### config.mk
export PLATFORM = asap7
export DESIGN_NAME = decoder_scan
export DESIGN_NICKNAME = d
export VERILOG_FILES = /design/src/rtl/decoder_scan.sv
export SDC_FILE = /design/constraint.sdc
export NUM_CORES = 1
export LEC_CHECK = 0
export ABC_AREA = 1
export ABC_CLOCK_PERIOD_IN_PS = 180
export BUFFER_PORTS_ARGS = -buffer_cell BUFx3_ASAP7_75t_R
export CORE_MARGIN = 1.5
export CORE_UTILIZATION = 35
export CORNER = BC
export DETAILED_ROUTE_END_ITERATION = 8
export GPL_TIMING_DRIVEN = 0
export HOLD_SLACK_MARGIN = 6.0
export MAX_ROUTING_LAYER = M5
export PLACE_DENSITY = 0.65
export SLEW_MARGIN = 20
export SYNTH_ARGS = -nofsm -noshare
export SYNTH_HDL_FRONTEND = slang
export SYNTH_SLANG_ARGS = --single-unit
### constraint.sdc
# times in ps, capacitances in fF
create_clock -name clk -period 180 [get_ports clk]
set_input_delay 18 -clock clk [delete_from_list [all_inputs] [get_ports clk]]
set_output_delay 18 -clock clk [all_outputs]
set_load 1 [all_outputs]
### src/rtl/decoder_scan.sv
// decoder_scan: registered SEL_W-to-2^SEL_W one-hot decoder with an autonomous scan sequencer.
// Optional macro DECODER_SCAN_GRAY_EN makes the scan visit lines in reflected Gray order.
module decoder_scan #(
  parameter int SEL_W   = 3,
  parameter int DWELL_W = 8,
  localparam int OUT_W  = 1 << SEL_W
) (
  input  logic               clk,
  input  logic               rst,
  input  logic               en,
  input  logic [1:0]         mode,
  input  logic [SEL_W-1:0]   sel_in,
  input  logic [DWELL_W-1:0] dwell,
  input  logic               start,
  input  logic               stop,
  output logic [OUT_W-1:0]   out,
  output logic [SEL_W-1:0]   cur_sel,
  output logic               busy,
  output logic               done
);

  localparam logic [1:0] MODE_DIRECT = 2'd0;
  localparam logic [1:0] MODE_CONT   = 2'd1;
  localparam logic [1:0] MODE_SINGLE = 2'd2;

  typedef enum logic [1:0] {
    S_IDLE = 2'd0,
    S_SCAN = 2'd1,
    S_DONE = 2'd2
  } state_t;

  state_t             state_q, state_d;
  logic [1:0]         mode_q, mode_d;
  logic [DWELL_W-1:0] dwell_q, dwell_d;
  logic [SEL_W-1:0]   idx_q, idx_d;
  logic [DWELL_W-1:0] dcnt_q, dcnt_d;
  logic [OUT_W-1:0]   out_q, out_d;
  logic [SEL_W-1:0]   cur_sel_q, cur_sel_d;
  logic               busy_q, busy_d;
  logic               done_q, done_d;

  logic               scan_go_s;
  logic               expire_s;
  logic               last_s;
  logic [SEL_W-1:0]   idx_nxt_s;

  function automatic logic [OUT_W-1:0] onehot(input logic [SEL_W-1:0] s);
    logic [OUT_W-1:0] r;
    r    = '0;
    r[s] = 1'b1;
    return r;
  endfunction

  // Scan position to physical line; Gray build maps position i to i ^ (i >> 1).
  function automatic logic [SEL_W-1:0] line_of(input logic [SEL_W-1:0] i);
`ifdef DECODER_SCAN_GRAY_EN
    return i ^ (i >> 1);
`else
    return i;
`endif
  endfunction

  assign scan_go_s = start & en & ((mode == MODE_CONT) | (mode == MODE_SINGLE));
  assign expire_s  = (dcnt_q == dwell_q);
  assign last_s    = (idx_q == SEL_W'(OUT_W - 1));
  assign idx_nxt_s = last_s ? {SEL_W{1'b0}} : (idx_q + SEL_W'(1));

  always_ff @(posedge clk) begin
    if (rst) begin
      state_q <= S_IDLE;
    end else begin
      state_q <= state_d;
    end
  end

  always_comb begin
    state_d = state_q;
    case (state_q)
      S_IDLE: begin
        if (scan_go_s) state_d = S_SCAN;
        else           state_d = S_IDLE;
      end
      S_SCAN: begin
        // stop wins over a coincident final expiry, so no DONE visit then
        if (stop)                                                 state_d = S_IDLE;
        else if (en && expire_s && last_s && mode_q == MODE_SINGLE) state_d = S_DONE;
        else                                                      state_d = S_SCAN;
      end
      S_DONE:  state_d = S_IDLE;
      default: state_d = S_IDLE;
    endcase
  end

  always_comb begin
    mode_d    = mode_q;
    dwell_d   = dwell_q;
    idx_d     = idx_q;
    dcnt_d    = dcnt_q;
    out_d     = '0;
    cur_sel_d = cur_sel_q;
    busy_d    = 1'b0;
    done_d    = 1'b0;
    case (state_q)
      S_IDLE: begin
        if (mode == MODE_DIRECT) begin
          out_d     = en ? onehot(sel_in) : '0;
          cur_sel_d = sel_in;
        end else if (scan_go_s) begin
          mode_d    = mode;
          dwell_d   = dwell;
          idx_d     = '0;
          dcnt_d    = '0;
          out_d     = onehot(line_of('0));
          cur_sel_d = line_of('0);
          busy_d    = 1'b1;
        end else begin
          out_d = '0;
        end
      end
      S_SCAN: begin
        if (stop) begin
          idx_d  = '0;
          dcnt_d = '0;
        end else if (!en) begin
          busy_d = 1'b1;
        end else if (!expire_s) begin
          dcnt_d    = dcnt_q + DWELL_W'(1);
          out_d     = onehot(line_of(idx_q));
          cur_sel_d = line_of(idx_q);
          busy_d    = 1'b1;
        end else if (last_s && mode_q == MODE_SINGLE) begin
          idx_d  = '0;
          dcnt_d = '0;
          done_d = 1'b1;
        end else begin
          dcnt_d    = '0;
          idx_d     = idx_nxt_s;
          out_d     = onehot(line_of(idx_nxt_s));
          cur_sel_d = line_of(idx_nxt_s);
          busy_d    = 1'b1;
        end
      end
      S_DONE: begin
        out_d = '0;
      end
      default: begin
        out_d = '0;
      end
    endcase
  end

  always_ff @(posedge clk) begin
    if (rst) begin
      mode_q    <= 2'd0;
      dwell_q   <= '0;
      idx_q     <= '0;
      dcnt_q    <= '0;
      out_q     <= '0;
      cur_sel_q <= '0;
      busy_q    <= 1'b0;
      done_q    <= 1'b0;
    end else begin
      mode_q    <= mode_d;
      dwell_q   <= dwell_d;
      idx_q     <= idx_d;
      dcnt_q    <= dcnt_d;
      out_q     <= out_d;
      cur_sel_q <= cur_sel_d;
      busy_q    <= busy_d;
      done_q    <= done_d;
    end
  end

  assign out     = out_q;
  assign cur_sel = cur_sel_q;
  assign busy    = busy_q;
  assign done    = done_q;

endmodule
==> results of run 1 <==
-- synthesized netlist by cell type --
cell type	number
INVx2	3
OAI22x1	2
NOR2x2	2
BUFx2	8
XOR2x2	9
NAND3x1	3
INVx1	41
AO21x1	11
DFFHQNx1	35
AOI221x1	1
OR2x2	1
OR3x1	1
AND2x2	6
XNOR2x1	5
NAND2x2	7
AND3x2	1
NAND2x1	34
NOR2x1	28
AOI21x1	17
XNOR2x2	3
OA21x2	12
AND3x1	8
AND4x1	2
AOI211x1	1
AND5x1	2
OA211x2	10
BUFx4f	1
OR4x1	9
NOR3x1	1
OAI21x1	8
INVx3	1
-- layout make-up --
cell class	instances	share of cell area [%]
Tap cell	70	4.74
Clock buffer	8	1.56
Inverter	45	4.94
Buffer	9	1.69
Multi-Input combinational cell	184	47.7
Sequential cell	35	23.9
Timing Repair Buffer	78	15.5
-- layout by cell type, fill, tap and decap left out, types with 5 or more instances in the layout --
| master | count |
|---|---|
| NAND2x1 | 31 |
| NOR2x2 | 7 |
| DFFHQNx2 | 6 |
| OA21x2 | 12 |
| AND3x1 | 6 |
| DFFHQNx1 | 29 |
| BUFx2 | 32 |
| OR4x1 | 9 |
| INVx1 | 35 |
| XOR2x2 | 9 |
| AO21x1 | 11 |
| INVx2 | 9 |
| XNOR2x1 | 5 |
| OA211x2 | 10 |
| AOI21x1 | 17 |
| BUFx3 | 58 |
| NAND2x2 | 10 |
| AND2x2 | 5 |
| NOR2x1 | 23 |
| OAI21x1 | 8 |
-- repair_timing --
action	in CTS	in global routing
endpoints found under the hold margin	20	0
endpoints found under the setup margin	23	23
pin swaps	13	18
hold buffers	18	0
gates resized for setup	12	14
setup buffers	10	21
-- critical path, cell delays in order, from the launching register on --
cell      delay (ps)
DFFHQNx1          47
XNOR2x2           31
NAND2x2           11
NOR2x2            11
NAND2x2           17
NAND2x2           12
INVx3             11
NAND2x2           11
NAND2x1           10
AND3x2            21
-- logic make-up (layout without fill, tap and decap cells) --
| logic type | Yosys count | in the layout | share of synthesized area, % |
|---|---|---|---|
| AOI/OAI and AO/OA | 62 | 62 | 21.1 |
| xor gates and xnor gates | 17 | 17 | 8.50 |
| buffers and inverters | 54 | 140 | 8.33 |
| DFF | 35 | 35 | 31.0 |
| and+or+nand+nor | 105 | 105 | 31.1 |
-- state kept, by name, indices dropped and copies added (netlist names) --
signal / flops
busy: 1
cur_sel: 3
out: 8
dcnt_q: 8
state_q: 1
mode_q: 2
dwell_q: 8
idx_q: 3
done: 1
-- metrics by stage --
| stage | TNS, ps | hold WS, ps | area (µm²) | setup WS (ps) | power [µW] |
|---|---|---|---|---|---|
| floorplan | -91.0 | 20.8 | 33.0 | -13.7 | 459 |
| global placement | -305 | 35.3 | 37.6 | -25.3 | 489 |
| detailed placement | -335 | 35.4 | 37.6 | -26.6 | 490 |
| CTS | -137 | 6.60 | 40.7 | -10.8 | 675 |
| global route | -250 | 6.73 | 43.1 | -15.8 | 707 |
| finish | -135 | 7.06 | 43.1 | -11.0 | 689 |
-- layer usage --
layer  vias to the layer above  wire length (µm)  GRT usage (%)
M7                           -                 0              -
M6                           0                 0              -
M5                           0                20           1.52
M4                          21                32           1.53
M3                          77               331           10.4
M2                        1280               264           10.3
M1                        1046                 -              -
-- where the power goes --
group	switching, µW	internal [µW]
combinational	111	96.0
sequential	7.65	305
clock	97.7	71.0
total	217	472
-- worst min-delay path by stage --
| stage | endpoint | from |
|---|---|---|
| floorplan | done$_SDFF_PP0_ | en |
| global placement | cur_sel[0]$_SDFFE_PP0P_ | rst |
| detailed placement | cur_sel[0]$_SDFFE_PP0P_ | rst |
| CTS | state_q[1]$_SDFF_PP0_ | en |
| global route | dwell_q[1]$_SDFFE_PP0P_ | dwell[1] |
| finish | state_q[1]$_SDFF_PP0_ | en |
==> results.md, run 1 <==
* Status: complete, but fails checks
* Failing checks: setup timing
* Worst r2r path cells at 9
* Tmin final at 191 ps
* Synth Instances at approximately 270
* Worst-path fanout max at 4
* Synth area leaders: DFFHQNx1, NAND2x1, NOR2x1, AOI21x1, INVx1
* Hold path cells at 3
* Grt ovf at 0
* Die H at 12.7 µm
* DRC at 0
* Cell Area, Synth at 32.9 µm²
* Skew-Pair Late Insertion Delay at 39 ps
* Worst clock skew at approximately 3.5 ps
* GR Util All Layers at 6.39%
* Worst setup EP type: flip-flop
* Fin util at 47.2%
* Starting Density at 36.0%
* Fmax at 5240 MHz
* # nets final at 376
* Largest area contributor in the netlist: DFFHQNx1
* Detailed placer's ending HPWL at approximately 500 µm
* Max IR drop VDD at 0.00413 V
* Cts bufs inserted at 5
* H-tree depth at 2
* Multi-input logic area at 20.5 µm²
* Power Density at 16000 nW/µm²
* Core ar. at 91.3 µm²
* Area Overhead vs Synth at 30.8%
* Cell Count Post-Placement at 372
* Ant diodes at 0
* Vias at ~2400
* Vias in the first global route at 2353
* Post-DR wirelength/cell at 1.51 µm
* Area share of the largest cell type after synthesis at 31.0%
* WP data arrival at 222 ps
* Slew @ Worst Pin at 55.8 ps
* Routability congestion estimate at 0.645
* Pins over their slew limit at 0
* Finished Layout Cells at 429
* Global-route wire length before repair at 1040 µm
* Iter 0 DRT Violations at 45
* Ratio of cells with drive above 1 in the final layout at between 40% and 50%
* Seq cells post-synth at 35
* Crit path required time at 211 ps
* WL final at 648 µm
* Static Leakage at 0.0297 µW
* Post-DRT Antenna Nets at 0
* Library cells used by synthesis at 31
* Critical R2R Capture: dcnt_q[0]$_SDFFE_PP0P_
* Root buf cell: BUFx2
* Max clock buf depth at 2
* Storage cell area at 10.3 µm²
* Final WS setup at -11.0 ps
* Clk sinks at 35
* Syn Nets at 291
* Die width at 12.7 µm
* Final Cycle Share at 106%
* Unrepaired setup endpoints after global routing: true
* Worst hold-check path type: primary input to flip-flop
* Critical register-to-register path startpoint: dwell_q[0]$_SDFFE_PP0P_
* Hold Fails Final Rpt at 0
* Slew margin rel. at between 80 and 90%
* Sequential area share after synthesis at 31.0%
* Top Ports at 31
* WS Path Type: flip-flop to flip-flop
* Setup crit start kind: flip-flop
* CP Capture Point: dcnt_q[0]$_SDFFE_PP0P_
* Yosys warns at 1
* Die area at 161 µm²
* Drt pass-1 iters at 3
* Pin count of the biggest net entering global routing at 11
* TritonCTS clock tree: done
* Crit. Startpoint: dwell_q[0]$_SDFFE_PP0P_
* Maxcap violations at 0
* Vias per inst at 5.65
* Avg Inst Size Synth at roughly 0.12 µm²
* Reg2reg setup slack at -11 ps
* Filler cells at approximately 490
* Worst-path clk slew at 24 ps
* Cell Rows at 35
* Port Buffers at 29
* Setup violators final at 22
Power figures use the tool's default switching activity.
==> run 2, diff against run 1 <==
--- a/config.mk
+++ b/config.mk
@@ -12,7 +12,6 @@
 export CORE_UTILIZATION = 35
 export CORNER = BC
 export DETAILED_ROUTE_END_ITERATION = 8
-export GPL_TIMING_DRIVEN = 0
 export HOLD_SLACK_MARGIN = 6.0
 export MAX_ROUTING_LAYER = M5
 export PLACE_DENSITY = 0.65
==> run 2 against run 1 <==
Compared with the run above: the run still ends with setup timing unresolved; first-iteration DRC count fell by 29%; count of clock-buffer cells in the layout did not move; critical path type unchanged; combinational power rose by 11%.
==> results.md, run 2 (synthesis gave the netlist of run 1 again) <==
* Wl on M2 at 255 µm (-3.4%)
* Slew margin rel. at 82.8% (+0.19 points)
* Clk sinks at 35 (unchanged)
* Root buf cell: BUFx2
* Final Cycle Share at 104% (-2.0 points)
* Unrepaired setup endpoints after global routing: true
* Top Ports at 31 (unchanged)
* Vias in the first global route at 2538 (+7.9%)
* Slew @ Worst Pin at 55.2 ps (-0.607 ps)
* Iter 0 DRT Violations at 32 (-29%)
* Static Leakage at 0.0316 µW (+6.5%)
* Worst-path fanout max at 4 (unchanged)
* Skew-Pair Late Insertion Delay at 39 ps (about the same)
* Crit path required time at 208 ps (-4 ps)
* Post-DRT Antenna Nets at 0 (unchanged)
* Filler cells at 491 (+0.61%)
* Die H at 12.7 µm (unchanged)
* Power Internal at 487 µW (+3.1%)
* Vias per inst at 5.60 (-0.84%)
* Global-route wire length before repair at 1120 µm (+7.2%)
* Critical register-to-register path startpoint: dwell_q[3]$_SDFFE_PP0P_
* H-tree depth at 2 (unchanged)
* Setup crit start kind: flip-flop
* Cell Rows at 35 (unchanged)
* Cts bufs inserted at 5 (unchanged)
* Power share of the clock group at 24.2% (-0.3 points)
* Switching Share at 31.9% (+0.46 points)
* Power Density at 15900 nW/µm² (-0.84%)
* # nets final at 398 (+5.9%)
* Maxcap violations at 0 (unchanged)
* Placed instance area at 41.6 µm² (+11%)
* Commonest cells after routing, fill and taps aside: BUFx3, INVx1, DFFHQNx1
* Port Buffers at 30 (+3.4%)
* Routability congestion estimate at 0.593 (-8.1%)
* Status: complete, but fails checks
* Switching pwr at 228 µW (+5.4%)
* Worst hold-check path type: primary input to flip-flop
* WL final at 661 µm (+2.0%)
* Worst setup EP type: flip-flop
* Worst-path clk slew at 25 ps (about the same)
* Tmin final at 187 ps (-3.69 ps)
* Post-DR wirelength/cell at 1.47 µm (-3.0%)
* Pin count of the biggest net entering global routing at 21 (+10)
* Grt ovf at 0 (unchanged)
* Pins over their slew limit at 0 (unchanged)
* WP data arrival at 215 ps (-7 ps)
* Fin util at 49.4% (+2.2 points)
* Setup violators final at 16 (-27%)
* Crit. Startpoint: dwell_q[3]$_SDFFE_PP0P_
* Detailed placer's ending HPWL at 517 µm (+3.9%)
* Worst clock skew at 2.97 ps (-0.576 ps)
* DRC at 0 (unchanged)
* Die area at 161 µm² (unchanged)
* Hold path startpoint: dwell[4]
* WL M3 at 341 µm (+3.0%)
* Ratio of cells with drive above 1 in the final layout at 48.3% (+0.38 points)
* Ant diodes at 0 (unchanged)
* Design Area, Final at 45.1 µm² (+4.7%)
* WL M4 at 40 µm (+25%)
* WS Path Type: flip-flop to flip-flop
* Max clock buf depth at 2 (unchanged)
* Max IR drop VDD at 0.00461 V (+12%)
* Area Overhead vs Synth at 37.0%
* Vias at 2527 (+4.2%)
* Hold Fails Final Rpt at 0 (unchanged)
* Drt pass-1 iters at 3 (unchanged)
* Die width at 12.7 µm (unchanged)
* Commonest non-fill, non-tap cell in the layout: BUFx3
* Final WS setup at -7.29 ps (+3.69 ps)
* TritonCTS clock tree: done
* Starting Density at 36.0% (unchanged)
* Comb power frac at 32.0% (+1.9 points)
* GR Util All Layers at 6.75% (+0.35 points)
* Core ar. at 91.3 µm² (unchanged)
* Sequential Power Share at 43.8% (-1.6 points)
* Failing checks: setup timing
* Fmax at 5340 MHz (+2.0%)
run 2: cell types whose count changed in the layout (fill, tap and decap cells not counted), sizes merged:
| cell | previous run | this run |
|---|---|---|
| BUF | 95 | 116 |
| NOR2 | 30 | 31 |
run 2: stage by stage:
step	total power (µW)	TNS, ps	hold WS, ps	setup WS (ps)	std cells
5_1_grt	736	-186	6.08	-14.8	451
3_5_place_dp	528	-84.3	32.4	-9.36	415
4_1_cts	711	-56.5	6.44	-6.80	448
3_3_place_gp	527	-73.3	32.2	-9.87	415
2_1_floorplan	459	-91.0	20.8	-13.7	273
6_report	715	-64.4	8.11	-7.29	451
run 2: worst max-delay path: stages (launching register included):
cell	delay, ps
DFFHQNx1	49
XNOR2x1	20
NAND2x1	12
NOR2x1	16
NAND2x2	19
NOR2x1	18
OR4x1	31
AOI21x1	10
run 2: what timing repair did:
action | in CTS | in global routing
hold buffers | 22 | 2
gates cloned | 1 | 0
endpoints found under the hold margin | 20 | 2
pin swaps | 6 | 10
resized for setup | 6 | 6
setup endpoints to repair | 19 | 24
setup buffers | 2 | 1
run 2: worst paths after layout:
path                              to  slack, ps  cells after the start
min reg2reg  cur_sel[2]$_SDFFE_PP0P_         47                      3
max                out[3]$_SDFF_PP0_         -7                      7
max reg2reg        out[3]$_SDFF_PP0_         -7                      7
min          dwell_q[4]$_SDFFE_PP0P_          8                      3
run 2: power by group through the flow:
stage          combinational (µW)  sequential [µW]  clock, µW
6_report                      229              313        173
5_1_grt                       238              314        184
4_1_cts                       222              313        176
3_5_place_dp                  203              325          0
3_3_place_gp                  202              325          0
2_1_floorplan                 134              325          0
run 2: layout make-up:
class                   count  area, µm²  area share, %
clock buffers               8      0.671           1.49
inverters                  45       2.08           4.62
flip-flops and latches     35       10.2           22.7
multi-input cells         185       20.7           45.9
repair buffers            108       9.39           20.8
well taps                  70       2.04           4.53
run 2: layer usage:
metal / part of all wire [%] / vias up / GRT usage, %
M1: - / 1091 / -
M2: 39 / 1330 / 10.8
M3: 52 / 86 / 11.0
M4: 6.1 / 20 / 1.70
M5: 3.5 / 0 / 1.62
M6: 0 / 0 / -
M7: 0 / - / -
==> run 3, diff against run 2 <==
--- a/config.mk
+++ b/config.mk
@@ -15,6 +15,7 @@
 export HOLD_SLACK_MARGIN = 6.0
 export MAX_ROUTING_LAYER = M5
 export PLACE_DENSITY = 0.65
+export SKIP_CTS_REPAIR_TIMING = 1
 export SLEW_MARGIN = 20
 export SYNTH_ARGS = -nofsm -noshare
 export SYNTH_HDL_FRONTEND = slang
==> run 3 against run 2 <==
Compared with the run above: the run still ends with setup timing unresolved; clock power hardly changed; wire length is 2.1% lower; first-iteration DRC count is 16% lower; hold slack worse by 0.48 ps; fmax is 0.19% lower; combinational power hardly changed; sequential cell count stayed put; cell count is 1.1% lower; non-clock buffer count is 5 lower; critical path depth is 2 higher; largest power group unchanged.
==> results.md, run 3 (synthesis gave the netlist of run 1 again) <==
* Status: complete, but fails checks
* Failing checks: setup timing
* Maxcap violations at 0 (unchanged)
* Family with the most delay on the worst path: simple AND/OR/NAND/NOR gates
* Max IR drop VDD at 0.00461 V (+0.16%)
* Commonest non-fill, non-tap cell in the layout: BUFx3
* Post-DR wirelength/cell at 1.45 µm (-1.0%)
* WL M4 at 40 µm (unchanged)
* Ratio of cells with drive above 1 in the final layout at 47.3% (-0.95 points)
* Worst hold margin at 7.62 ps (-0.485 ps)
* Pin count of the biggest net entering global routing at 21 (unchanged)
* Reg2reg setup slack at -8 ps (about the same)
* Max incr delay on CP at 49 ps (about the same)
* Starting Density at 36.0% (unchanged)
* Skew-Pair Late Insertion Delay at 39 ps (about the same)
* Core ar. at 91.3 µm² (unchanged)
* Cell Rows at 35 (unchanged)
* Switching Share at 31.9% (about the same)
* Fmax at 5330 MHz (-0.19%)
* Fin util at 48.9% (-0.43 points)
* Worst r2r path cells at 9 (+2)
* Worst path bufs/invs at 1 (+1)
* Area Overhead vs Synth at 35.8%
* Routability congestion estimate at 0.593 (unchanged)
* Drt pass-1 iters at 3 (unchanged)
* Die width at 12.7 µm (unchanged)
* WL final at 647 µm (-2.1%)
* Worst-path clk slew at 25 ps (about the same)
* Comb power frac at 31.8% (-0.2 points)
* Vias per inst at 5.59 (-0.28%)
* DRC at 0 (unchanged)
* H-tree depth at 2 (unchanged)
* Crit path required time at 211 ps (+4 ps)
* Hold path cells at 3 (unchanged)
* Worst setup EP type: flip-flop
* Root buf cell: BUFx2
* Clk sinks at 35 (unchanged)
* Power share of the clock group at 24.3% (about the same)
* Power Internal at 486 µW (-0.18%)
* Power Density at 16000 nW/µm² (+0.71%)
* Static Leakage at 0.0313 µW (-0.98%)
* Critical register-to-register path startpoint: dwell_q[3]$_SDFFE_PP0P_
* Wl on M2 at 250 µm (-2.0%)
* Final Cycle Share at 104% (+0.20 points)
* Cts bufs inserted at 5 (unchanged)
* Final WS setup at -7.66 ps (-0.361 ps)
* Top Ports at 31 (unchanged)
* Hold Fails Final Rpt at 0 (unchanged)
* Switching pwr at 228 µW (-0.15%)
* Commonest cells after routing, fill and taps aside: BUFx3, INVx1, DFFHQNx1
* Tmin final at 188 ps (+0.361 ps)
* Slew margin rel. at 82.5% (-0.26 points)
* Ant diodes at 0 (unchanged)
* Detailed placer's ending HPWL at 517 µm (unchanged)
* GR Util All Layers at 6.40% (-0.35 points)
* Cell Count Post-Placement at 415 (unchanged)
* Pre-CTS setup slack at -9.36 ps (unchanged)
* Max clock buf depth at 2 (unchanged)
* Setup violators final at 16 (unchanged)
* Hold path startpoint: dwell[1]
* # nets final at 393 (-1.3%)
* Grt ovf at 0 (unchanged)
* Vias at 2492 (-1.4%)
* TritonCTS clock tree: done
* Die area at 161 µm² (unchanged)
* Worst-path fanout max at 5 (+1)
* WL M3 at 339 µm (-0.59%)
* Setup crit start kind: flip-flop
* Worst hold path endpoint: dwell_q[1]$_SDFFE_PP0P_
* WP data arrival at 219 ps (+4 ps)
* Top cell by count, worst path: NOR2x1
* Iter 0 DRT Violations at 27 (-16%)
* Post-DRT Antenna Nets at 0 (unchanged)
* Vias in the first global route at 2384 (-6.1%)
* Critical R2R Capture: cur_sel[2]$_SDFFE_PP0P_
* CP max-delay cell: DFFHQNx1
* Pins over their slew limit at 0 (unchanged)
* Worst hold-check path type: primary input to flip-flop
* Sequential Power Share at 43.9% (about the same)
* Worst clock skew at 3.22 ps (+0.254 ps)
* WS Path Type: flip-flop to flip-flop
* Filler cells at 488 (-0.61%)
* Slew @ Worst Pin at 56.0 ps (+0.828 ps)
* Finished Layout Cells at 446 (-1.1%)
* Port Buffers at 30 (unchanged)
* Global-route wire length before repair at 1060 µm (-5.7%)
* Unrepaired setup endpoints after global routing: true
* CP Cell Sequence: XNOR2x1 > NAND2x1 > NOR2x1 > NAND2x2 > BUFx3 > NAND2x1 > AOI21x1 > NOR2x1 > NOR2x1
* Die H at 12.7 µm (unchanged)
## run 3: changes by cell type in the layout (fill, tap and decap cells not counted)
| cell | previous run | this run |
|---|---|---|
| AO21x1 | 10 | 11 |
| AO21x2 | 1 | 0 |
| BUFx2 | 30 | 23 |
| BUFx3 | 79 | 81 |
| INVx1 | 38 | 37 |
| INVx2 | 6 | 7 |
| NOR2x1 | 27 | 28 |
| NOR2x2 | 4 | 3 |
## run 3: metrics by stage
stage / instance area (µm²) / TNS [ps] / power [µW]
after floorplan: 33.0 / -91.0 / 459
after global placement: 41.6 / -73.3 / 527
after detailed placement: 41.6 / -84.3 / 528
after CTS: 42.3 / -82.6 / 692
after global routing: 44.7 / -188 / 734
final: 44.7 / -72.4 / 714
## run 3: worst reg2reg max path: cells and delay by family (launching register included)
| kind | cells | stage delay [ps] |
|---|---|---|
| flip-flops | 1 | 49 |
| buffers and inverters | 1 | 21 |
| AND/OR/NAND/NOR | 6 | 78 |
| XOR/XNOR | 1 | 21 |
| AO/OA/AOI/OAI | 1 | 11 |
## run 3: how the worst max path moves through the flow
stage	cells past startpoint	slack [ps]	endpoint	from
detailed placement	9	-9	dcnt_q[0]$_SDFFE_PP0P_	dwell_q[3]$_SDFFE_PP0P_
finish	9	-8	cur_sel[2]$_SDFFE_PP0P_	dwell_q[3]$_SDFFE_PP0P_
global route	7	-15	out[7]$_SDFF_PP0_	dwell_q[3]$_SDFFE_PP0P_
floorplan	9	-14	dcnt_q[0]$_SDFFE_PP0P_	dcnt_q[6]$_SDFFE_PP0P_
global placement	9	-10	dcnt_q[0]$_SDFFE_PP0P_	dwell_q[2]$_SDFFE_PP0P_
CTS	9	-10	out[6]$_SDFF_PP0_	dcnt_q[2]$_SDFFE_PP0P_
## run 3: layer usage
metal  up-vias  share of wire [%]  GRT usage, %
M2        1297                 39          10.6
M7           -                  0             -
M5           0                2.5          1.45
M6           0                  0             -
M3          94                 52          10.2
M1        1080                  -             -
M4          21                6.2          1.46
## run 3: final cells by class
cell class | instances | area [µm²] | share of cell area (%)
clock buffers | 8 | 0.671 | 1.50
inverters | 45 | 2.10 | 4.70
multi-input cells | 185 | 20.6 | 46.1
flip-flops and latches | 35 | 10.2 | 22.9
well taps | 70 | 2.04 | 4.57
repair buffers | 103 | 9.05 | 20.3
## run 3: power groups by stage
stage | combinational, µW | sequential (µW) | clock [µW]
5_1_grt | 236 | 314 | 184
6_report | 227 | 313 | 174
3_5_place_dp | 203 | 325 | 0
4_1_cts | 203 | 313 | 176
2_1_floorplan | 134 | 325 | 0
3_3_place_gp | 202 | 325 | 0
